[src/rtl/float_normalizer_if.sv]
// Handshake and data bundle between the half-precision adder, the
// normalizer and the downstream consumer. The normalizer takes the slave
// view; the environment driving it takes the master view.
interface float_normalizer_if #(
  parameter int EXP_W  = 5,
  parameter int MANT_W = 10
);
  // Upstream side: raw adder result
  logic                    in_valid;
  logic                    in_ready;
  logic                    in_sign;
  logic [EXP_W-1:0]        in_exp;
  logic [MANT_W:0]         in_mant;
  logic                    in_carry;
  // Downstream side: normalized half-precision word
  logic                    out_valid;
  logic                    out_ready;
  logic [EXP_W+MANT_W:0]   out_result;
  logic                    out_zero;
  logic                    out_overflow;
  logic                    out_underflow;

  modport slave (
    input  in_valid, in_sign, in_exp, in_mant, in_carry, out_ready,
    output in_ready, out_valid, out_result, out_zero, out_overflow, out_underflow
  );

  modport master (
    output in_valid, in_sign, in_exp, in_mant, in_carry, out_ready,
    input  in_ready, out_valid, out_result, out_zero, out_overflow, out_underflow
  );
endinterface

[src/rtl/float_normalizer.sv]
// Post-adder normalizer for IEEE 754 half precision. Folds the adder
// carry-out into the exponent, then left-shifts one bit per cycle until the
// hidden bit is set, saturating to infinity or flushing to zero at the
// exponent limits. Optional macro FLOAT_NORM_ROUND_EN enables
// round-to-nearest-even on the carry path using the bit shifted out.
module float_normalizer #(
  parameter int EXP_W   = 5,
  parameter int MANT_W  = 10,
  parameter int EXP_MAX = 31
) (
  input logic                 clk,
  input logic                 rst_n,
  float_normalizer_if.slave   bus
);

  localparam int RES_W = 1 + EXP_W + MANT_W;
  // Exponent is carried one bit wider so +1 on carry and -1 on shift never wrap
  localparam logic [EXP_W:0] EXP_LIM = (EXP_W+1)'(EXP_MAX);

  typedef enum logic [1:0] {IDLE, NORM, OUT} state_t;

  state_t             state_q, state_d;
  logic               sign_q, sign_d;
  logic [EXP_W:0]     exp_q, exp_d;
  logic [MANT_W:0]    mant_q, mant_d;
  logic [RES_W-1:0]   res_q, res_d;
  logic               zero_q, zero_d;
  logic               ovf_q, ovf_d;
  logic               unf_q, unf_d;
  logic               out_valid_q, out_valid_d;
`ifdef FLOAT_NORM_ROUND_EN
  logic               guard_q, guard_d;
`endif

  logic               round_up;
  logic [MANT_W:0]    frac_r;
  logic [EXP_W:0]     exp_r;
  logic               norm_done;

  // Normalization ends on zero, saturation, hidden bit set, or exponent floor
  assign norm_done = (mant_q == '0) || (exp_q >= EXP_LIM) || mant_q[MANT_W] ||
                     (exp_q <= (EXP_W+1)'(1));

  // State register
  always_ff @(posedge clk or negedge rst_n) begin
    if (!rst_n) state_q <= IDLE;
    else        state_q <= state_d;
  end

  // Next-state logic
  always_comb begin
    state_d = state_q;
    unique case (state_q)
      IDLE: if (bus.in_valid)
              state_d = (bus.in_exp == EXP_W'(EXP_MAX)) ? OUT : NORM;
      NORM: if (norm_done) state_d = OUT;
      OUT:  if (out_valid_q && bus.out_ready) state_d = IDLE;
      default: state_d = IDLE;
    endcase
  end

  // Output/datapath logic: load, shift, round and build the result word
  always_comb begin
    // NOTE: every comb output gets a default first so no path can infer a latch.
    sign_d      = sign_q;
    exp_d       = exp_q;
    mant_d      = mant_q;
    res_d       = res_q;
    zero_d      = zero_q;
    ovf_d       = ovf_q;
    unf_d       = unf_q;
    out_valid_d = out_valid_q;
`ifdef FLOAT_NORM_ROUND_EN
    guard_d     = guard_q;
    // A single guard bit set is always a tie; round to even by bumping odd LSBs
    round_up    = guard_q & mant_q[0];
`else
    round_up    = 1'b0;
`endif
    frac_r = {1'b0, mant_q[MANT_W-1:0]} + (MANT_W+1)'(round_up);
    exp_r  = exp_q + (EXP_W+1)'(frac_r[MANT_W]);

    unique case (state_q)
      IDLE: begin
        if (bus.in_valid) begin
          sign_d = bus.in_sign;
          if (bus.in_carry) begin
            mant_d = {1'b1, bus.in_mant[MANT_W:1]};
            exp_d  = {1'b0, bus.in_exp} + (EXP_W+1)'(1);
`ifdef FLOAT_NORM_ROUND_EN
            guard_d = bus.in_mant[0];
`endif
          end else begin
            mant_d = bus.in_mant;
            exp_d  = {1'b0, bus.in_exp};
`ifdef FLOAT_NORM_ROUND_EN
            guard_d = 1'b0;
`endif
          end
          // Infinity/NaN input bypasses normalization as signed infinity
          if (bus.in_exp == EXP_W'(EXP_MAX)) begin
            res_d = {bus.in_sign, {EXP_W{1'b1}}, {MANT_W{1'b0}}};
            ovf_d = 1'b1;
          end
        end
      end
      NORM: begin
        if (mant_q == '0) begin
          res_d  = '0;
          zero_d = 1'b1;
        end else if (exp_q >= EXP_LIM) begin
          res_d = {sign_q, {EXP_W{1'b1}}, {MANT_W{1'b0}}};
          ovf_d = 1'b1;
        end else if (mant_q[MANT_W]) begin
          if (exp_r >= EXP_LIM) begin
            res_d = {sign_q, {EXP_W{1'b1}}, {MANT_W{1'b0}}};
            ovf_d = 1'b1;
          end else begin
            res_d = {sign_q, exp_r[EXP_W-1:0], frac_r[MANT_W-1:0]};
          end
        end else if (exp_q > (EXP_W+1)'(1)) begin
          mant_d = {mant_q[MANT_W-1:0], 1'b0};
          exp_d  = exp_q - (EXP_W+1)'(1);
        end else begin
          // Denormals are not produced: flush to signed zero
          res_d = {sign_q, {(RES_W-1){1'b0}}};
          unf_d = 1'b1;
        end
      end
      OUT: begin
        // out_valid rises one cycle after entering OUT
        out_valid_d = 1'b1;
        if (out_valid_q && bus.out_ready) begin
          out_valid_d = 1'b0;
          zero_d      = 1'b0;
          ovf_d       = 1'b0;
          unf_d       = 1'b0;
        end
      end
      default: ;
    endcase
  end

  // Datapath and output registers; reset aborts any operation in flight
  always_ff @(posedge clk or negedge rst_n) begin
    // NOTE: sequential state uses <= so all registers update from pre-edge values.
    if (!rst_n) begin
      sign_q      <= 1'b0;
      exp_q       <= '0;
      mant_q      <= '0;
      res_q       <= '0;
      zero_q      <= 1'b0;
      ovf_q       <= 1'b0;
      unf_q       <= 1'b0;
      out_valid_q <= 1'b0;
`ifdef FLOAT_NORM_ROUND_EN
      guard_q     <= 1'b0;
`endif
    end else begin
      sign_q      <= sign_d;
      exp_q       <= exp_d;
      mant_q      <= mant_d;
      res_q       <= res_d;
      zero_q      <= zero_d;
      ovf_q       <= ovf_d;
      unf_q       <= unf_d;
      out_valid_q <= out_valid_d;
`ifdef FLOAT_NORM_ROUND_EN
      guard_q     <= guard_d;
`endif
    end
  end

  assign bus.in_ready      = (state_q == IDLE);
  assign bus.out_valid     = out_valid_q;
  assign bus.out_result    = res_q;
  assign bus.out_zero      = zero_q;
  assign bus.out_overflow  = ovf_q;
  assign bus.out_underflow = unf_q;

endmodule

[src/flat_wrapper.sv]
// flat-port wrapper written by rule: the top's interface ports become plain ports
module float_normalizer_flat 
#(
  parameter int EXP_W   = 5,
  parameter int MANT_W  = 10,
  parameter int EXP_MAX = 31
)
  (clk, rst_n, bus_in_valid, bus_in_sign, bus_in_exp, bus_in_mant, bus_in_carry, bus_out_ready, bus_in_ready, bus_out_valid, bus_out_result, bus_out_zero, bus_out_overflow, bus_out_underflow);
  float_normalizer_if #(.EXP_W(EXP_W), .MANT_W(MANT_W)) bus_i ();
  input logic clk;
  input logic rst_n;
  input wire logic [$bits(bus_i.in_valid)-1:0] bus_in_valid;
  input wire logic [$bits(bus_i.in_sign)-1:0] bus_in_sign;
  input wire logic [$bits(bus_i.in_exp)-1:0] bus_in_exp;
  input wire logic [$bits(bus_i.in_mant)-1:0] bus_in_mant;
  input wire logic [$bits(bus_i.in_carry)-1:0] bus_in_carry;
  input wire logic [$bits(bus_i.out_ready)-1:0] bus_out_ready;
  output wire logic [$bits(bus_i.in_ready)-1:0] bus_in_ready;
  output wire logic [$bits(bus_i.out_valid)-1:0] bus_out_valid;
  output wire logic [$bits(bus_i.out_result)-1:0] bus_out_result;
  output wire logic [$bits(bus_i.out_zero)-1:0] bus_out_zero;
  output wire logic [$bits(bus_i.out_overflow)-1:0] bus_out_overflow;
  output wire logic [$bits(bus_i.out_underflow)-1:0] bus_out_underflow;
  assign bus_i.in_valid = bus_in_valid;
  assign bus_i.in_sign = bus_in_sign;
  assign bus_i.in_exp = bus_in_exp;
  assign bus_i.in_mant = bus_in_mant;
  assign bus_i.in_carry = bus_in_carry;
  assign bus_i.out_ready = bus_out_ready;
  assign bus_in_ready = bus_i.in_ready;
  assign bus_out_valid = bus_i.out_valid;
  assign bus_out_result = bus_i.out_result;
  assign bus_out_zero = bus_i.out_zero;
  assign bus_out_overflow = bus_i.out_overflow;
  assign bus_out_underflow = bus_i.out_underflow;
  float_normalizer #(.EXP_W(EXP_W), .MANT_W(MANT_W), .EXP_MAX(EXP_MAX)) u_core (.clk(clk), .rst_n(rst_n), .bus(bus_i));
endmodule
[config.mk]
export PLATFORM = asap7
export DESIGN_NAME = float_normalizer_flat
export DESIGN_NICKNAME = d
export VERILOG_FILES = /design/src/rtl/float_normalizer_if.sv /design/src/rtl/float_normalizer.sv /design/src/flat_wrapper.sv
export SDC_FILE = /design/constraint.sdc
export NUM_CORES = 1
export LEC_CHECK = 0
export BUFFER_PORTS_ARGS = -buffer_cell BUFx2_ASAP7_75t_R
export CORE_ASPECT_RATIO = 1.2
export CORE_MARGIN = 1.5
export CORE_UTILIZATION = 35
export CORNER = BC
export CTS_CLUSTER_DIAMETER = 40
export DETAILED_ROUTE_END_ITERATION = 6
export PLACE_DENSITY = 0.64
export SLEW_MARGIN = 20
export SYNTH_ARGS = -nofsm -noshare
export SYNTH_HDL_FRONTEND = slang
export SYNTH_SLANG_ARGS = --single-unit
[constraint.sdc]
# times in ps, capacitances in fF
create_clock -name clk -period 225 [get_ports clk]
set_input_delay 0 -clock clk [delete_from_list [all_inputs] [get_ports clk]]
set_output_delay 0 -clock clk [all_outputs]
set_load 2 [all_outputs]
[asap7_excerpts/config.mk]
# From asap7/config.mk (excerpt)
# A value set with ?= is a default, which the design's own settings replace.
export DONT_USE_CELLS          = *x1p*_ASAP7* *xp*_ASAP7*
export DONT_USE_CELLS          += SDF* ICG*
export PLACE_DENSITY ?= 0.60
export MIN_ROUTING_LAYER       ?= M2
export MIN_CLK_ROUTING_LAYER   ?= M4
export MAX_ROUTING_LAYER       ?= M7
[asap7_excerpts/tech.lef]
# From asap7/lef/asap7_tech_1x_201209.lef (excerpt)
LAYER M1
  TYPE ROUTING ;
  DIRECTION VERTICAL ;
  PITCH 0.036 ;
  WIDTH 0.018 ;
END M1
LAYER M2
  TYPE ROUTING ;
  DIRECTION HORIZONTAL ;
  WIDTH 0.018 ;
  PITCH 0.045 0.036 ;
END M2
LAYER M3
  TYPE ROUTING ;
  DIRECTION VERTICAL ;
  PITCH 0.036 ;
  WIDTH 0.018 ;
END M3
LAYER M4
  TYPE ROUTING ;
  DIRECTION HORIZONTAL ;
  PITCH 0.048 ;
  WIDTH 0.024 ;
END M4
LAYER M5
  TYPE ROUTING ;
  DIRECTION VERTICAL ;
  PITCH 0.048 ;
  WIDTH 0.024 ;
END M5
LAYER M6
  TYPE ROUTING ;
  DIRECTION HORIZONTAL ;
  PITCH 0.064 ;
  WIDTH 0.032 ;
END M6
LAYER M7
  TYPE ROUTING ;
  DIRECTION VERTICAL ;
  PITCH 0.064 ;
  WIDTH 0.032 ;
  TYPE ROUTING ;
  DIRECTION VERTICAL ;
END M7
# From asap7/lef/asap7sc7p5t_28_R_1x_220121a.lef (excerpt)
SITE asap7sc7p5t
  CLASS CORE ;
  SIZE 0.054 BY 0.270 ;
END asap7sc7p5t
[asap7_excerpts/setRC.tcl]
# From asap7/setRC.tcl (excerpt)
# kohm/um and fF/um, for estimates until the routed wires are extracted.
set_layer_rc -layer M2 -resistance 4.62311E-02 -capacitance 1.84542E-01
set_layer_rc -layer M3 -resistance 3.63251E-02 -capacitance 1.53955E-01
set_layer_rc -layer M4 -resistance 2.03083E-02 -capacitance 1.89434E-01
set_layer_rc -layer M5 -resistance 1.93005E-02 -capacitance 1.71593E-01
set_layer_rc -layer M6 -resistance 1.18619E-02 -capacitance 1.76146E-01
set_layer_rc -layer M7 -resistance 1.25311E-02 -capacitance 1.47030E-01
set_wire_rc -signal -resistance 3.23151E-02 -capacitance 1.73323E-01
set_wire_rc -clock -resistance 5.13971E-02 -capacitance 1.44549E-01
[asap7_excerpts/cells.lib]
/* Parts of the Liberty data used for synthesis and timing (excerpt, values as in the source). It
   holds, for a selection of cell families, the type with the most total area after synthesis of run
   1. It also covers part of the worst setup path after layout of run 1. Delay tables are given for
   some arcs of that path, cut to the rows and columns near its slews and loads. Of an arc's
   conditions, only those that set its delay on the path are kept. Further tables are examples, with
   their first few index points only. All files have the units and conditions of the first. Other
   cells, attributes and tables are omitted. */
/* asap7/lib/NLDM/asap7sc7p5t_AO_RVT_FF_nldm_211120.lib.gz */
library (asap7sc7p5t_AO_RVT_FF_nldm_211120) {
  delay_model : table_lookup;
  capacitive_load_unit (1,ff);
  leakage_power_unit : "1pW";
  time_unit : "1ps";
  voltage_unit : "1V";
  nom_temperature : 0;
  nom_voltage : 0.77;
  operating_conditions (PVT_0P77V_0C) {
    process : 1;
    temperature : 0;
    voltage : 0.77;
  }
  lu_table_template (delay_template_7x7_x1) {
    variable_1 : input_net_transition;
    variable_2 : total_output_net_capacitance;
  }
  cell (AO21x1_ASAP7_75t_R) {
    area : 0.08748;
    leakage_power () {
      value : 82.0151;
    }
    pin (Y) {
      direction : output;
      function : "(A1 * A2) + (B)";
    }
    pin (A1) {
      direction : input;
      capacitance : 0.620008;
      rise_capacitance : 0.620008;
      fall_capacitance : 0.611597;
    }
    pin (A2) {
      direction : input;
      capacitance : 0.634173;
      rise_capacitance : 0.634173;
      fall_capacitance : 0.634001;
    }
    pin (B) {
      direction : input;
      capacitance : 0.634463;
      rise_capacitance : 0.626818;
      fall_capacitance : 0.634463;
    }
  }
  cell (AOI21x1_ASAP7_75t_R) {
    area : 0.11664;
    pin (Y) {
      direction : output;
      function : "(!A1 * !B) + (!A2 * !B)";
      timing () {
        related_pin : "B";
        timing_sense : negative_unate;
        timing_type : combinational;
        when : "(A1 * !A2)";
        cell_rise (delay_template_7x7_x1) {
          index_1 ("10, 20");
          index_2 ("0.36, 0.72, 1.44");
          values ( \
            "8.05003, 9.04459, 10.9626", \
            "10.1169, 11.4443, 13.8547" \
          );
        }
      }
    }
    pin (A1) {
      direction : input;
      capacitance : 1.23979;
      rise_capacitance : 1.22328;
      fall_capacitance : 1.23979;
    }
    pin (A2) {
      direction : input;
      capacitance : 1.08977;
      rise_capacitance : 1.08884;
      fall_capacitance : 1.08977;
    }
    pin (B) {
      direction : input;
      capacitance : 1.24162;
      rise_capacitance : 1.24162;
      fall_capacitance : 1.23913;
    }
  }
}
/* asap7/lib/NLDM/asap7sc7p5t_OA_RVT_FF_nldm_211120.lib.gz */
library (asap7sc7p5t_OA_RVT_FF_nldm_211120) {
  lu_table_template (delay_template_7x7_x1) {
    variable_1 : input_net_transition;
    variable_2 : total_output_net_capacitance;
  }
  cell (OA211x2_ASAP7_75t_R) {
    area : 0.11664;
    leakage_power () {
      value : 109.87;
    }
    pin (Y) {
      direction : output;
      function : "(A1 * B * C) + (A2 * B * C)";
      timing () {
        related_pin : "C";
        timing_sense : positive_unate;
        timing_type : combinational;
        when : "(A1 * A2 * B)";
        cell_fall (delay_template_7x7_x1) {
          index_1 ("20, 40, 80, 160");
          index_2 ("1.44, 2.88");
          values ( \
            "31.9513, 34.8739", \
            "39.046, 41.9706", \
            "51.105, 54.2167", \
            "68.6112, 72.0345" \
          );
        }
      }
    }
    pin (A1) {
      direction : input;
      capacitance : 0.541166;
      rise_capacitance : 0.536639;
      fall_capacitance : 0.541166;
    }
    pin (A2) {
      direction : input;
      capacitance : 0.570419;
      rise_capacitance : 0.570067;
      fall_capacitance : 0.570419;
    }
    pin (B) {
      direction : input;
      capacitance : 0.437017;
      rise_capacitance : 0.437017;
      fall_capacitance : 0.430291;
    }
    pin (C) {
      direction : input;
      capacitance : 0.447261;
      rise_capacitance : 0.447261;
      fall_capacitance : 0.439142;
    }
  }
}
/* asap7/lib/NLDM/asap7sc7p5t_SIMPLE_RVT_FF_nldm_211120.lib.gz */
library (asap7sc7p5t_SIMPLE_RVT_FF_nldm_250407) {
  lu_table_template (delay_template_7x7) {
    variable_1 : input_net_transition;
    variable_2 : total_output_net_capacitance;
  }
  cell (OR4x1_ASAP7_75t_R) {
    area : 0.10206;
    pin (Y) {
      direction : output;
      function : "(A) + (B) + (C) + (D)";
      timing () {
        related_pin : "D";
        timing_sense : positive_unate;
        timing_type : combinational;
        cell_fall (delay_template_7x7) {
          index_1 ("5, 10, 20");
          index_2 ("1.44, 2.88, 5.76");
          values ( \
            "28.3551, 33.0621, 40.9857", \
            "29.148, 33.85, 41.7729", \
            "30.6621, 35.3639, 43.2724" \
          );
        }
      }
    }
    pin (A) {
      direction : input;
      capacitance : 0.65693;
      rise_capacitance : 0.65693;
      fall_capacitance : 0.65538;
    }
    pin (B) {
      direction : input;
      capacitance : 0.613645;
      rise_capacitance : 0.602144;
      fall_capacitance : 0.613645;
    }
    pin (C) {
      direction : input;
      capacitance : 0.612334;
      rise_capacitance : 0.599666;
      fall_capacitance : 0.612334;
    }
    pin (D) {
      direction : input;
      capacitance : 0.630443;
      rise_capacitance : 0.61667;
      fall_capacitance : 0.630443;
    }
  }
}
/* asap7/lib/NLDM/asap7sc7p5t_SEQ_RVT_FF_nldm_220123.lib */
library (asap7sc7p5t_SEQ_RVT_FF_nldm_220123) {
  lu_table_template (delay_template_7x7) {
    variable_1 : input_net_transition;
    variable_2 : total_output_net_capacitance;
  }
  power_lut_template (passive_power_template_7x1) {
    variable_1 : input_transition_time;
  }
  cell (DFFASRHQNx1_ASAP7_75t_R) {
    area : 0.37908;
    leakage_power () {
      value : 190.671;
    }
    pin (QN) {
      direction : output;
      function : "IQN";
      timing () {
        related_pin : "CLK";
        timing_sense : non_unate;
        timing_type : rising_edge;
        cell_fall (delay_template_7x7) {
          index_1 ("10, 20");
          index_2 ("2.88, 5.76, 11.52");
          values ( \
            "48.2945, 57.9249, 73.4601", \
            "51.0991, 60.73, 76.2625" \
          );
        }
      }
    }
    pin (CLK) {
      direction : input;
      capacitance : 0.503152;
      rise_capacitance : 0.503152;
      fall_capacitance : 0.502958;
      internal_power () {
        when : "(!D * !RESETN * !SETN * !QN)";
        rise_power (passive_power_template_7x1) {
          index_1 ("5, 10");
          values ( \
            "0.3345, 0.32966" \
          );
        }
      }
    }
    pin (D) {
      direction : input;
      capacitance : 0.623429;
      rise_capacitance : 0.623429;
      fall_capacitance : 0.620511;
    }
    pin (RESETN) {
      direction : input;
      capacitance : 0.802909;
      rise_capacitance : 0.802909;
      fall_capacitance : 0.800303;
    }
    pin (SETN) {
      direction : input;
      capacitance : 1.16446;
      rise_capacitance : 1.16211;
      fall_capacitance : 1.16446;
    }
    ff (IQN,IQNN) {
      clear : "!SETN";
      clocked_on : "CLK";
      next_state : "!D";
      preset : "!RESETN";
    }
  }
}
==> Use of the excerpt's cells after synthesis of run 1 <==
{ "synth_cells_by_type": {"columns": ["cell_type", "n", "total_area_um2"], "rows": [
  ["DFFASRHQNx1", 40, 15.163],
  ["OA211x2", 18, 2.100],
  ["AO21x1", 19, 1.662],
  ["AOI21x1", 6, 0.700],
  ["OR4x1", 3, 0.306],
  ["other types (26)", 163, 15.921],
  ["all cells", 249, 35.852]
]} }

==> Slew, load and delay along the final worst setup path of run 1 <==
Loads are pin plus wire capacitance. Wire resistance can move a delay away from a plain table lookup.
{ "layout_path_start": {"kind": "register to register", "launch_clk_at_ps": 42.1} }
{ "layout_path_arcs": {"columns": ["cell_type", "pins", "edge_in_out", "wire_delay_in_ps", "in_slew_ps", "fanout", "load_fF", "cell_delay_ps"], "rows": [
  ["DFFASRHQNx1", "CLK to QN", "rise to fall", 0.0, 17.3, 6, 4.30, 54.9],
  ["AND5x1", "B to Y", "fall to fall", 0.2, 35.2, 3, 2.61, 27.6],
  ["OR4x1", "D to Y", "fall to fall", 0.2, 16.3, 2, 1.63, 30.7],
  ["OR3x1", "C to Y", "fall to fall", 0.1, 14.8, 10, 7.63, 39.5],
  ["OA211x2", "C to Y", "fall to fall", 1.2, 44.2, 1, 1.32, 40.1],
  ["AOI21x1", "B to Y", "fall to rise", 0.1, 11.1, 1, 0.67, 9.2]
]} }
{ "layout_path_end": {"arrival_ps": 245.9, "required_ps": 253.6, "slack_ps": 7.6} }

==> reports/qor.csv, run 1 <==
stage,metric,value,unit
timing,RSZ-0062 raised after global routing,no,
floorplan,Row Count,40,
synthesis,Adder-Cell Fraction of Synth Area,0,%
worst_hold_path,hold depth,5,
timing,final hold vios,0,
critical_path,nature of the critical path endpoint,flop,
floorplan,die footprint,172,µm²
synthesis,Synth cell types,31,
detailed_routing,routed wl M4,56,µm
critical_path,path depth of the worst reg2reg path,5,
finish,synthesis-to-layout area growth,27.3,%
critical_path,CP startpoint kind,flop,
detailed_routing,DR vias,2699,
global_routing,first-pass GRT wire length,1.24,mm
job,MaxCap Viol Count,0,
power,Internal,1.01,mW
placed_design,Post-DP HPWL,568,µm
finish,fin nets,389,
synthesis,cell count after synthesis,249,
detailed_routing,drt wl/cell,1.65,µm
power,Max VDD drop,0.00734,V
detailed_routing,Final ANT Viol Nets,0,
detailed_routing,DR pass1 iterations,3,
finish,# fillers,577,
synthesis,cell area after synthesis,35.9,µm²
critical_path,CP endpoint,u_core.bus.out_result[15]$_DFFE_PN0P_,
cts,root buffer cell,BUFx4,
timing,Slew @ Worst Pin,131,ps
floorplan,# IOs,43,
power,Clk pwr share,10.0,%
timing,Worst slew margin,59.0,%
critical_path,R2R setup slack,8,ps
power,Sw Share,41.0,%
critical_path,Worst R2R End,u_core.bus.out_result[15]$_DFFE_PN0P_,
cts,CTS tree,done,
floorplan,Die Height,14.1,µm
detailed_routing,Vias/cell,6.02,
synthesis,simple-gate share of the synthesized area,18.2,%
finish,"leading cell types in the layout, fill and taps excluded","BUFx2 (70), DFFASRHQNx1 (40), TIEHIx1 (40)",
global_routing,vias in the first global route,2538,
placed_design,# port buffers,42,
timing,final setup TNS,0,ps
cts,Longest Clk Path Bufs,2,
synthesis,synth warn,1,
run_status,status,"complete, no violations",
power,NetSw,0.702,mW
synthesis,register area share after synthesis,42.3,%
synthesis,xor-xnor portion of the synthesized cell area,2.68,%
finish,fraction of layout cells with a size suffix above 1,40.5,%
synthesis,largest family of logic cells by synthesized area,compound AO/OA/AOI/OAI gates,
floorplan,die width,12.2,µm
floorplan,Initial Util,36.2,%
detailed_routing,top sig layer,M5,
placed_design,Placement Setup Slack,11.7,ps
cts,H-tree depth,2,
global_routing,pin count of the biggest net entering global routing,41,
synthesis,"flops & latches, synth",40,
placed_design,RD Place Congestion,0.535,
cts,post-cts resize count,0,
detailed_routing,final WL,740,µm
critical_path,CP Data Required Time,254,ps
detailed_routing,DR iter-0 viols,91,
power,leakage power,22.0,nW
synthesis,Compound-Gate Fraction of Synth Area,28.6,%
power,PD cells,37500,nW/µm²
critical_path,Crit. Startpoint,u_core.exp_q[2]$_DFFE_PN0P_,
power,combinational share of power,54.9,%
global_routing,total track usage,5.49,%
power,sequential power share,35.1,%
cts,clock tree sinks,40,
critical_path,Critical Path AT,246,ps
timing,Final Max Slew Viols,0,
timing,fin crit period,217,ps
finish,Antenna diodes,0,
floorplan,Placeable Area,99.1,µm²
timing,Setup WS post-layout,7.64,ps
cts,"CTS clk-pin slew, worst paths",17,ps
detailed_routing,wl on M2,284,µm
detailed_routing,WL M3,370,µm
worst_hold_path,Hold Crit Class,input pin to flop,
cts,Clock Latency Late Sink,42,ps
finish,"commonest non-fill, non-tap cell in the layout",BUFx2,
timing,endpoints failing setup,0,
critical_path,worst-path fanout max,10,
synthesis,syn_area_per_cell,0.144,µm²
timing,FMAX,4600,MHz
critical_path,Reg2Reg Launch Point,u_core.exp_q[2]$_DFFE_PN0P_,
timing,share of the clock period used by the worst path,96.6,%
detailed_routing,DRC Markers,0,
timing,clock skew,2.45,ps
global_routing,grt ovf,0,
cts,CTS Buf Count,5,
critical_path,critical path type,flop to flop,
[worst min path at each step]
stage | end | start | slack (ps)
finish | u_core.mant_q[7]$_DFFE_PN0P_ | bus_in_mant[7] | 0.6
global route | u_core.exp_q[4]$_DFFE_PN0P_ | bus_in_exp[4] | 0.7
CTS | u_core.mant_q[7]$_DFFE_PN0P_ | bus_in_mant[7] | 0.06
detailed placement | u_core.sign_q$_DFFE_PN0P_ | bus_in_sign | 19
global placement | u_core.sign_q$_DFFE_PN0P_ | bus_in_sign | 19
floorplan | u_core.bus.out_overflow$_DFFE_PN0P_ | rst_n | -17
[cells by family (layout without fill, tap and decap cells)]
logic type / after synthesis / in the layout
AO/OA/AOI/OAI: 88 / 88
XOR/XNOR: 6 / 6
buffers and inverters: 44 / 124
flip-flops: 40 / 40
other: 1 / 40
AND/OR/NAND/NOR: 70 / 70
[state kept, by name (all words and copies together), names as in the netlist]
signal / count
u_core.bus.out_result: 16
u_core.bus.out_overflow: 1
u_core.exp_q: 6
u_core.bus.out_zero: 1
u_core.sign_q: 1
u_core.mant_q: 11
u_core.bus.out_underflow: 1
u_core.bus.out_valid: 1
u_core.state_q: 2
[final cells by class]
class	instances	area [µm²]	area share [%]
clock buffer	8	0.831	1.82
multi-input combinational	164	17.8	38.9
sequential	40	15.2	33.2
inverter	31	1.36	2.97
tap	80	2.33	5.11
tie	40	1.75	3.83
timing repair buffer	85	6.44	14.1
[metal layers]
metal | track usage [%] | vias up
M1 | - | 1080
M2 | 11.5 | 1484
M3 | 11.4 | 111
M4 | 1.75 | 24
M5 | 2.15 | 0
M6 | 0 | 0
M7 | 0 | -
[power by group through the flow]
stage | Sequential (mW) | Combinational [mW] | Clock (mW)
floorplan | 0.605 | 0.757 | 0
global placement | 0.608 | 0.922 | 0
detailed placement | 0.609 | 0.928 | 0
CTS | 0.602 | 0.946 | 0.173
global route | 0.614 | 0.987 | 0.182
finish | 0.601 | 0.940 | 0.170
[through the flow]
stage	utilization [%]	power [mW]	hold slack, ps	std cells	cell area (µm²)
global placement	43.3	1.53	18.6	414	42.9
global route	46.0	1.78	0.735	448	45.6
finish	46.0	1.71	0.600	448	45.6
detailed placement	43.3	1.54	18.9	414	42.9
CTS	46.0	1.72	0.0592	448	45.6
floorplan	-	1.36	-16.9	288	37.6
[repair_timing]
item	4_1_cts	5_1_grt
hold buffers	26	0
endpoints found under the hold margin	58	0
setup buffers	0	0
[synthesized netlist by cell type]
master | count | area share [%]
DFFASRHQNx1 | 40 | 42
AOI21x1 | 6 | 2.0
INVx1 | 31 | 3.8
AO21x1 | 19 | 4.6
AND2x2 | 17 | 4.1
NOR2x1 | 5 | 1.2
BUFx2 | 7 | 1.4
XOR2x2 | 4 | 1.8
AO31x2 | 1 | 0.65
XNOR2x2 | 2 | 0.89
OAI21x1 | 5 | 1.6
OR5x1 | 1 | 0.33
NAND2x1 | 19 | 4.6
BUFx6f | 3 | 1.2
AO32x1 | 3 | 0.98
BUFx12f | 1 | 0.73
OAI22x1 | 11 | 4.5
OA21x2 | 13 | 3.7
OA211x2 | 18 | 5.9
AOI22x1 | 9 | 3.7
TIEHIx1 | 1 | 0.12
AO22x1 | 3 | 1.1
BUFx12 | 1 | 0.65
AND2x4 | 1 | 0.41
AND4x1 | 10 | 2.8
AND5x1 | 2 | 0.65
BUFx3 | 1 | 0.24
AND3x1 | 9 | 2.2
OR4x1 | 3 | 0.85
OR3x1 | 2 | 0.49
NAND3x1 | 1 | 0.45
[critical path: stages, from the launching register on]
cell         delay [ps]
DFFASRHQNx1          55
AND5x1               28
OR4x1                31
OR3x1                40
OA211x2              40
AOI21x1               9
(Power assumes the default switching activity.)
==> inputs of run 2 (changes only) <==
Clock period 225 ps to 175 ps, I/O delays scaled along.
==> reports/qor.csv, run 2 (same netlist as run 1, synthesis figures left out) <==
stage,metric,value,unit,change
global_routing,vias in the first global route,2775,,was 2538
critical_path,path depth of the worst reg2reg path,6,,was 5
finish,"leading cell types in the layout, fill and taps excluded","BUFx2 (72), BUFx3 (44), DFFASRHQNx1 (40), TIEHIx1 (40), INVx1 (30)",,"was BUFx2 (70), DFFASRHQNx1 (40), TIEHIx1 (40)"
critical_path,Critical Path AT,221,ps,was 246 ps
timing,fin crit period,191,ps,was 217 ps
worst_hold_path,Hold Crit Class,input pin to asynchronous set/reset pin,,was input pin to flop
detailed_routing,wl on M2,299,µm,was 284 µm
critical_path,critical path type,flop to flop,,unchanged
timing,Slew @ Worst Pin,132,ps,was 131 ps
timing,clock skew,3.02,ps,was 2.45 ps
floorplan,Initial Util,36.2,%,unchanged
job,MaxCap Viol Count,0,,unchanged
detailed_routing,routed wl M4,52,µm,was 56 µm
run_status,failing checks,"negative hold slack, negative setup slack",,
finish,synthesis-to-layout area growth,39.6,%,was 27.3%
timing,final hold vios,2,,was 0
cts,"CTS clk-pin slew, worst paths",19,ps,was 17 ps
finish,# fillers,550,,was 577
detailed_routing,top sig layer,M5,,unchanged
finish,max reg flops,16,,unchanged
timing,Setup WS post-layout,-16.5,ps,was 7.64 ps
timing,RSZ-0062 raised after global routing,yes,,was no
detailed_routing,DRC Markers,0,,unchanged
floorplan,die width,12.2,µm,unchanged
placed_design,Placement Setup Slack,-25.5,ps,was 11.7 ps
critical_path,R2R setup slack,-16,ps,was 8 ps
critical_path,nature of the critical path endpoint,flop,,unchanged
placed_design,Post-DP HPWL,603,µm,was 568 µm
finish,fraction of layout cells with a size suffix above 1,47.7,%,was 40.5%
floorplan,# IOs,43,,unchanged
global_routing,first-pass GRT wire length,1.31,mm,was 1.24 mm
placed_design,RD Place Congestion,0.522,,was 0.535
global_routing,total track usage,5.73,%,was 5.49%
detailed_routing,final WL,782,µm,was 740 µm
finish,"commonest non-fill, non-tap cell in the layout",BUFx2,,unchanged
timing,Final Max Slew Viols,0,,unchanged
critical_path,CP startpoint kind,flop,,unchanged
critical_path,worst-path fanout max,5,,was 10
finish,area of the multi-input gates,18.4,µm²,was 17.8 µm²
timing,endpoints failing setup,35,,was 0
cts,clock tree sinks,40,,unchanged
cts,root buffer cell,BUFx4,,unchanged
power,PD cells,49600,nW/µm²,was 37500 nW/µm²
finish,fin cells,489,,was 448
detailed_routing,WL M3,400,µm,was 370 µm
power,leakage power,26.7,nW,was 22.0 nW
floorplan,Row Count,40,,unchanged
run_status,status,"complete, but fails checks",,"was complete, no violations"
finish,fin nets,430,,was 389
floorplan,Placeable Area,99.1,µm²,unchanged
finish,Antenna diodes,0,,unchanged
detailed_routing,DR iter-0 viols,86,,was 91
timing,share of the clock period used by the worst path,109,%,was 96.6%
power,PnR Total Power,2.48,mW,was 1.71 mW
global_routing,grt ovf,0,,unchanged
detailed_routing,DR pass1 iterations,3,,unchanged
global_routing,pin count of the biggest net entering global routing,41,,unchanged
timing,Worst slew margin,58.8,%,was 59.0%
timing,hold_ws,-0.140,ps,was 0.600 ps
detailed_routing,DR vias,2879,,was 2699
timing,final setup TNS,-367,ps,was 0 ps
floorplan,die footprint,172,µm²,unchanged
cts,CTS tree,done,,unchanged
critical_path,Reg2Reg Launch Point,u_core.exp_q[2]$_DFFE_PN0P_,,unchanged
cts,Longest Clk Path Bufs,2,,unchanged
critical_path,Worst R2R End,u_core.bus.out_overflow$_DFFE_PN0P_,,was u_core.bus.out_result[15]$_DFFE_PN0P_
cts,CTS Buf Count,5,,unchanged
floorplan,Die Height,14.1,µm,unchanged
detailed_routing,Vias/cell,5.89,,was 6.02
cts,Clock Latency Late Sink,43,ps,was 42 ps
detailed_routing,Final ANT Viol Nets,0,,unchanged
cts,H-tree depth,2,,unchanged
placed_design,placed insts,440,,was 414
critical_path,CP Data Required Time,204,ps,was 254 ps
power,Max VDD drop,0.0115,V,was 0.00734 V
finish,register area,15.2,µm²,unchanged
timing,FMAX,5220,MHz,was 4600 MHz
placed_design,# port buffers,42,,unchanged
detailed_routing,drt wl/cell,1.60,µm,was 1.65 µm
-- run 2: layout make-up --
cell class              instances  share of cell area [%]
inverters                      31                    2.74
clock inverters                 2                   0.320
flip-flops and latches         40                    30.3
multi-input cells             167                    36.8
well taps                      80                    4.66
clock buffers                   6                    1.49
tie cells                      40                    3.50
repair buffers                123                    20.2
-- run 2: worst max path at each step --
stage | from | endpoint | slack, ps | cells after the start
after floorplan | u_core.exp_q[4]$_DFFE_PN0P_ | u_core.bus.out_result[0]$_DFFE_PN0P_ | -40 | 8
after detailed placement | u_core.exp_q[4]$_DFFE_PN0P_ | u_core.bus.out_result[11]$_DFFE_PN0P_ | -26 | 5
after global placement | u_core.exp_q[4]$_DFFE_PN0P_ | u_core.bus.out_result[11]$_DFFE_PN0P_ | -23 | 5
final | u_core.exp_q[2]$_DFFE_PN0P_ | u_core.bus.out_overflow$_DFFE_PN0P_ | -16 | 6
after CTS | u_core.exp_q[2]$_DFFE_PN0P_ | u_core.bus.out_overflow$_DFFE_PN0P_ | -15 | 6
after global routing | u_core.exp_q[2]$_DFFE_PN0P_ | u_core.bus.out_overflow$_DFFE_PN0P_ | -20 | 6
-- run 2: critical path: stages (launching register included) --
cell and delay [ps]:
DFFASRHQNx1 51, OR5x1 37, BUFx3 16, AND2x4 15, OR4x1 25, OA211x2 27, INVx1 6
-- run 2: stage by stage --
| step | instance area (µm²) | util (%) | hold slack [ps] |
|---|---|---|---|
| finish | 50.1 | 50.5 | -0.140 |
| CTS | 49.6 | 50.0 | 1.15 |
| global route | 50.1 | 50.5 | 1.57 |
| global placement | 45.6 | 46.0 | 18.9 |
| detailed placement | 45.6 | 46.0 | 18.8 |
| floorplan | 37.8 | - | -16.9 |
-- run 2: repair_timing --
action	in CTS	in global routing
setup buffers	6	2
pin swaps	10	2
gates cloned	2	1
hold buffers	30	0
gates resized for setup	4	4
setup endpoints to repair	37	37
endpoints found under the hold margin	61	0
-- run 2: per-layer routing --
metal,vias up,global-route usage (%)
M4,24,1.29
M2,1571,12.2
M3,118,12.1
M6,0,0
M1,1166,-
M7,-,0
M5,0,2.19
-- run 2: power by group --
part / switching (mW) / internal [mW]
clock: 0.121 / 0.114
combinational: 0.718 / 0.797
sequential: 0.139 / 0.595
total: 0.978 / 1.51
==> inputs of run 3 (changes only) <==
Settings changed: ABC_AREA set to 1, CAP_MARGIN set to 20, CORE_UTILIZATION 35 to 53, PLACE_DENSITY 0.64 to 0.85.
==> reports/qor.csv, run 3 <==
stage,metric,value,unit,change
timing,Slew @ Worst Pin,133,ps,was 132 ps
synthesis,Async SR Flop Fraction,100,%,unchanged
detailed_routing,drt wl/cell,1.58,µm,was 1.60 µm
timing,FMAX,5260,MHz,was 5220 MHz
synthesis,synth warn,1,,unchanged
cts,H-tree depth,2,,unchanged
timing,hold_ws,-0.0852,ps,was -0.140 ps
detailed_routing,DR iter-0 viols,20,,was 86
finish,synthesis-to-layout area growth,36.0,%,was 39.6%
power,Sw Share,46.6,%,was 39.4%
cts,Clock Latency Late Sink,41,ps,was 43 ps
placed_design,RD Place Congestion,0.562,,was 0.522
run_status,failing checks,"negative hold slack, negative setup slack",,unchanged
floorplan,# IOs,43,,unchanged
floorplan,Row Count,35,,was 40
critical_path,critical path type,flop to flop,,unchanged
timing,Worst slew margin,58.5,%,was 58.8%
detailed_routing,DR vias,3510,,was 2879
finish,max reg flops,16,,unchanged
floorplan,Die Height,12.8,µm,was 14.1 µm
power,combinational share of power,70.1,%,was 61.0%
critical_path,nature of the critical path endpoint,flop,,unchanged
finish,fraction of layout cells with a size suffix above 1,40.3,%,was 47.7%
power,Max VDD drop,0.0126,V,was 0.0115 V
power,PnR Total Power,3.09,mW,was 2.48 mW
critical_path,path depth of the worst reg2reg path,8,,was 6
cts,"CTS clk-pin slew, worst paths",30,ps,was 19 ps
critical_path,worst-path fanout max,3,,was 5
floorplan,die footprint,143,µm²,was 172 µm²
run_status,status,"complete, but fails checks",,unchanged
synthesis,"flops & latches, synth",40,,unchanged
global_routing,total track usage,8.27,%,was 5.73%
synthesis,syn_area_per_cell,0.128,µm²,was 0.144 µm²
floorplan,die width,11.2,µm,was 12.2 µm
synthesis,share of the synthesized area in the top cell type,35.6,%,was 42.3%
synthesis,most frequent cells after synthesis,"OAI21x1 (62), INVx1 (50), NAND2x1 (41), DFFASRHQNx1 (40), NOR2x1 (35)",,"was DFFASRHQNx1 (40), INVx1 (31), AO21x1 (19), NAND2x1 (19), OA211x2 (18)"
power,Internal,1.65,mW,was 1.51 mW
critical_path,CP Data Required Time,203,ps,was 204 ps
synthesis,cell count after synthesis,332,,was 249
finish,fin nets,530,,was 430
job,MaxCap Viol Count,0,,unchanged
power,leakage power,30.6,nW,was 26.7 nW
finish,Antenna diodes,0,,unchanged
floorplan,Initial Util,55.3,%,was 36.2%
power,PD cells,53400,nW/µm²,was 49600 nW/µm²
timing,fin crit period,190,ps,was 191 ps
cts,CTS tree,done,,unchanged
global_routing,grt ovf,0,,unchanged
finish,"leading cell types in the layout, fill and taps excluded","BUFx2 (89), OAI21x1 (62), BUFx3 (53)",,"was BUFx2 (72), BUFx3 (44), DFFASRHQNx1 (40), TIEHIx1 (40), INVx1 (30)"
synthesis,Synth Flop Type,DFFASRHQNx1,,unchanged
synthesis,register area share after synthesis,35.6,%,was 42.3%
global_routing,first-pass GRT wire length,1.56,mm,was 1.31 mm
timing,Final Max Slew Viols,0,,unchanged
detailed_routing,final WL,914,µm,was 782 µm
timing,final hold vios,1,,was 2
placed_design,Post-DP HPWL,687,µm,was 603 µm
timing,Setup WS post-layout,-14.9,ps,was -16.5 ps
detailed_routing,DR pass1 iterations,2,,was 3
timing,clock skew,4.22,ps,was 3.02 ps
cts,Longest Clk Path Bufs,2,,unchanged
critical_path,CP startpoint kind,flop,,unchanged
global_routing,pin count of the biggest net entering global routing,41,,unchanged
finish,"commonest non-fill, non-tap cell in the layout",BUFx2,,unchanged
cts,root buffer cell,BUFx2,,was BUFx4
cts,clock tree sinks,40,,unchanged
global_routing,vias in the first global route,3422,,was 2775
detailed_routing,DRC Markers,0,,unchanged
synthesis,Synth cell types,28,,was 31
critical_path,Critical Path AT,218,ps,was 221 ps
power,sequential power share,23.1,%,was 29.6%
finish,# fillers,345,,was 550
synthesis,cell area after synthesis,42.6,µm²,was 35.9 µm²
timing,endpoints failing setup,36,,was 35
power,NetSw,1.44,mW,was 0.978 mW
placed_design,Placement Setup Slack,-6.80,ps,was -25.5 ps
synthesis,ranking of synthesized cells by area,"DFFASRHQNx1 (36%), OAI21x1 (17%), NAND2x1 (8.4%), NOR2x1 (7.2%), OA21x2 (6.2%)",,"was DFFASRHQNx1 (42%), OA211x2 (5.9%), AO21x1 (4.6%), NAND2x1 (4.6%), OAI22x1 (4.5%)"
detailed_routing,Vias/cell,6.06,,was 5.89
timing,share of the clock period used by the worst path,109,%,about the same
synthesis,"area leader, netlist",DFFASRHQNx1,,unchanged
floorplan,Placeable Area,77.1,µm²,was 99.1 µm²
timing,RSZ-0062 raised after global routing,yes,,unchanged
worst_hold_path,Hold Crit Class,input pin to asynchronous set/reset pin,,unchanged
detailed_routing,Final ANT Viol Nets,0,,unchanged
power,Clk pwr share,6.8,%,was 9.5%
synthesis,most frequent cell after synthesis,OAI21x1,,was DFFASRHQNx1
placed_design,# port buffers,42,,unchanged
cts,CTS Buf Count,5,,unchanged
[run 3: cell types whose count changed after synthesis, sizes merged, moves of 5 or more]
cell,previous run,this run
OAI21,5,62
AOI22,9,1
AOI21,6,13
AO21,19,9
AND4,10,0
AND2,18,5
INV,31,53
BUF,13,18
OR4,3,10
OA21,13,26
OAI22,11,2
NAND2,19,43
NOR2,5,38
OA211,18,0
[run 3: per-layer routing]
metal | vias to the layer above | wire [µm] | GRT usage (%)
M1 | 1380 | - | -
M4 | 28 | 80 | 1.24
M5 | 0 | 33 | 2.46
M6 | 0 | 0 | 0
M7 | - | 0 | 0
M3 | 211 | 513 | 19.4
M2 | 1891 | 287 | 16.4
[run 3: logic make-up (layout without fill, tap and decap cells)]
family / count (synthesis) / count (layout) / share of synthesized area (%)
flops: 40 / 40 / 35.6
simple gates: 106 / 106 / 23.8
xor+xnor: 1 / 1 / 0.377
other cells: 1 / 40 / 0.103
compound gates: 113 / 113 / 29.6
buf+inv: 71 / 209 / 10.5
[run 3: stage by stage]
stage / std cells / setup TNS, ps / hold slack [ps] / cell area, µm² / utilization, %
2_1_floorplan: 371 / -652 / -16.9 / 44.5 / -
3_3_place_gp: 522 / -27.7 / 17.9 / 53.1 / 68.9
3_5_place_dp: 522 / -72.1 / 18.3 / 53.1 / 68.9
4_1_cts: 578 / -231 / 2.39 / 57.8 / 75.0
5_1_grt: 579 / -510 / 2.17 / 57.9 / 75.2
6_report: 579 / -311 / -0.0852 / 57.9 / 75.2
[run 3: cell type report]
type / count / area [µm²] / area share [%]
multi-input combinational: 220 / 23.3 / 40.2
sequential: 40 / 15.2 / 26.2
timing repair buffer: 148 / 12.5 / 21.5
inverter: 53 / 2.48 / 4.28
tap: 70 / 2.04 / 3.52
tie: 40 / 1.75 / 3.02
clock buffer: 6 / 0.598 / 1.03
clock inverter: 2 / 0.160 / 0.277
[run 3: what timing repair did]
| action | in CTS | in global routing |
|---|---|---|
| resized for setup | 9 | 1 |
| hold buffers | 42 | 0 |
| pin swaps | 21 | 7 |
| setup endpoints to repair | 36 | 36 |
| endpoints found under the hold margin | 61 | 0 |
| setup buffers | 6 | 1 |
[run 3: final timing paths]
| path | start | end | slack (ps) |
|---|---|---|---|
| worst max register to register | u_core.mant_q[2]$_DFFE_PN0P_ | u_core.bus.out_result[11]$_DFFE_PN0P_ | -15 |
| worst max-delay path | u_core.mant_q[2]$_DFFE_PN0P_ | u_core.bus.out_result[11]$_DFFE_PN0P_ | -15 |
| min in group clk | bus_in_mant[0] | u_core.mant_q[0]$_DFFE_PN0P_ | 4 |
| worst min register to register | u_core.bus.out_result[0]$_DFFE_PN0P_ | u_core.bus.out_result[0]$_DFFE_PN0P_ | 39 |
| max in group asynchronous | rst_n | u_core.mant_q[7]$_DFFE_PN0P_ | 142 |
| worst min-delay path | rst_n | u_core.bus.out_overflow$_DFFE_PN0P_ | -0.09 |
[run 3: worst max-delay path, cell delays in order (launching register included)]
cell,delay [ps]
DFFASRHQNx1,49
NAND2x1,16
NOR2x1,18
NAND3x2,21
NAND2x2,9
OAI21x1,22
BUFx3,23
NAND2x1,8
NAND2x1,9
[run 3: power by group through the flow]
stage                     registers [mW]  logic [mW]  clock network, mW
after global placement             0.721        2.03                  0
after floorplan                    0.728        1.52                  0
final                              0.713        2.17              0.210
after global routing               0.725        2.26              0.219
after CTS                          0.713        2.16              0.210
after detailed placement           0.725        2.05                  0
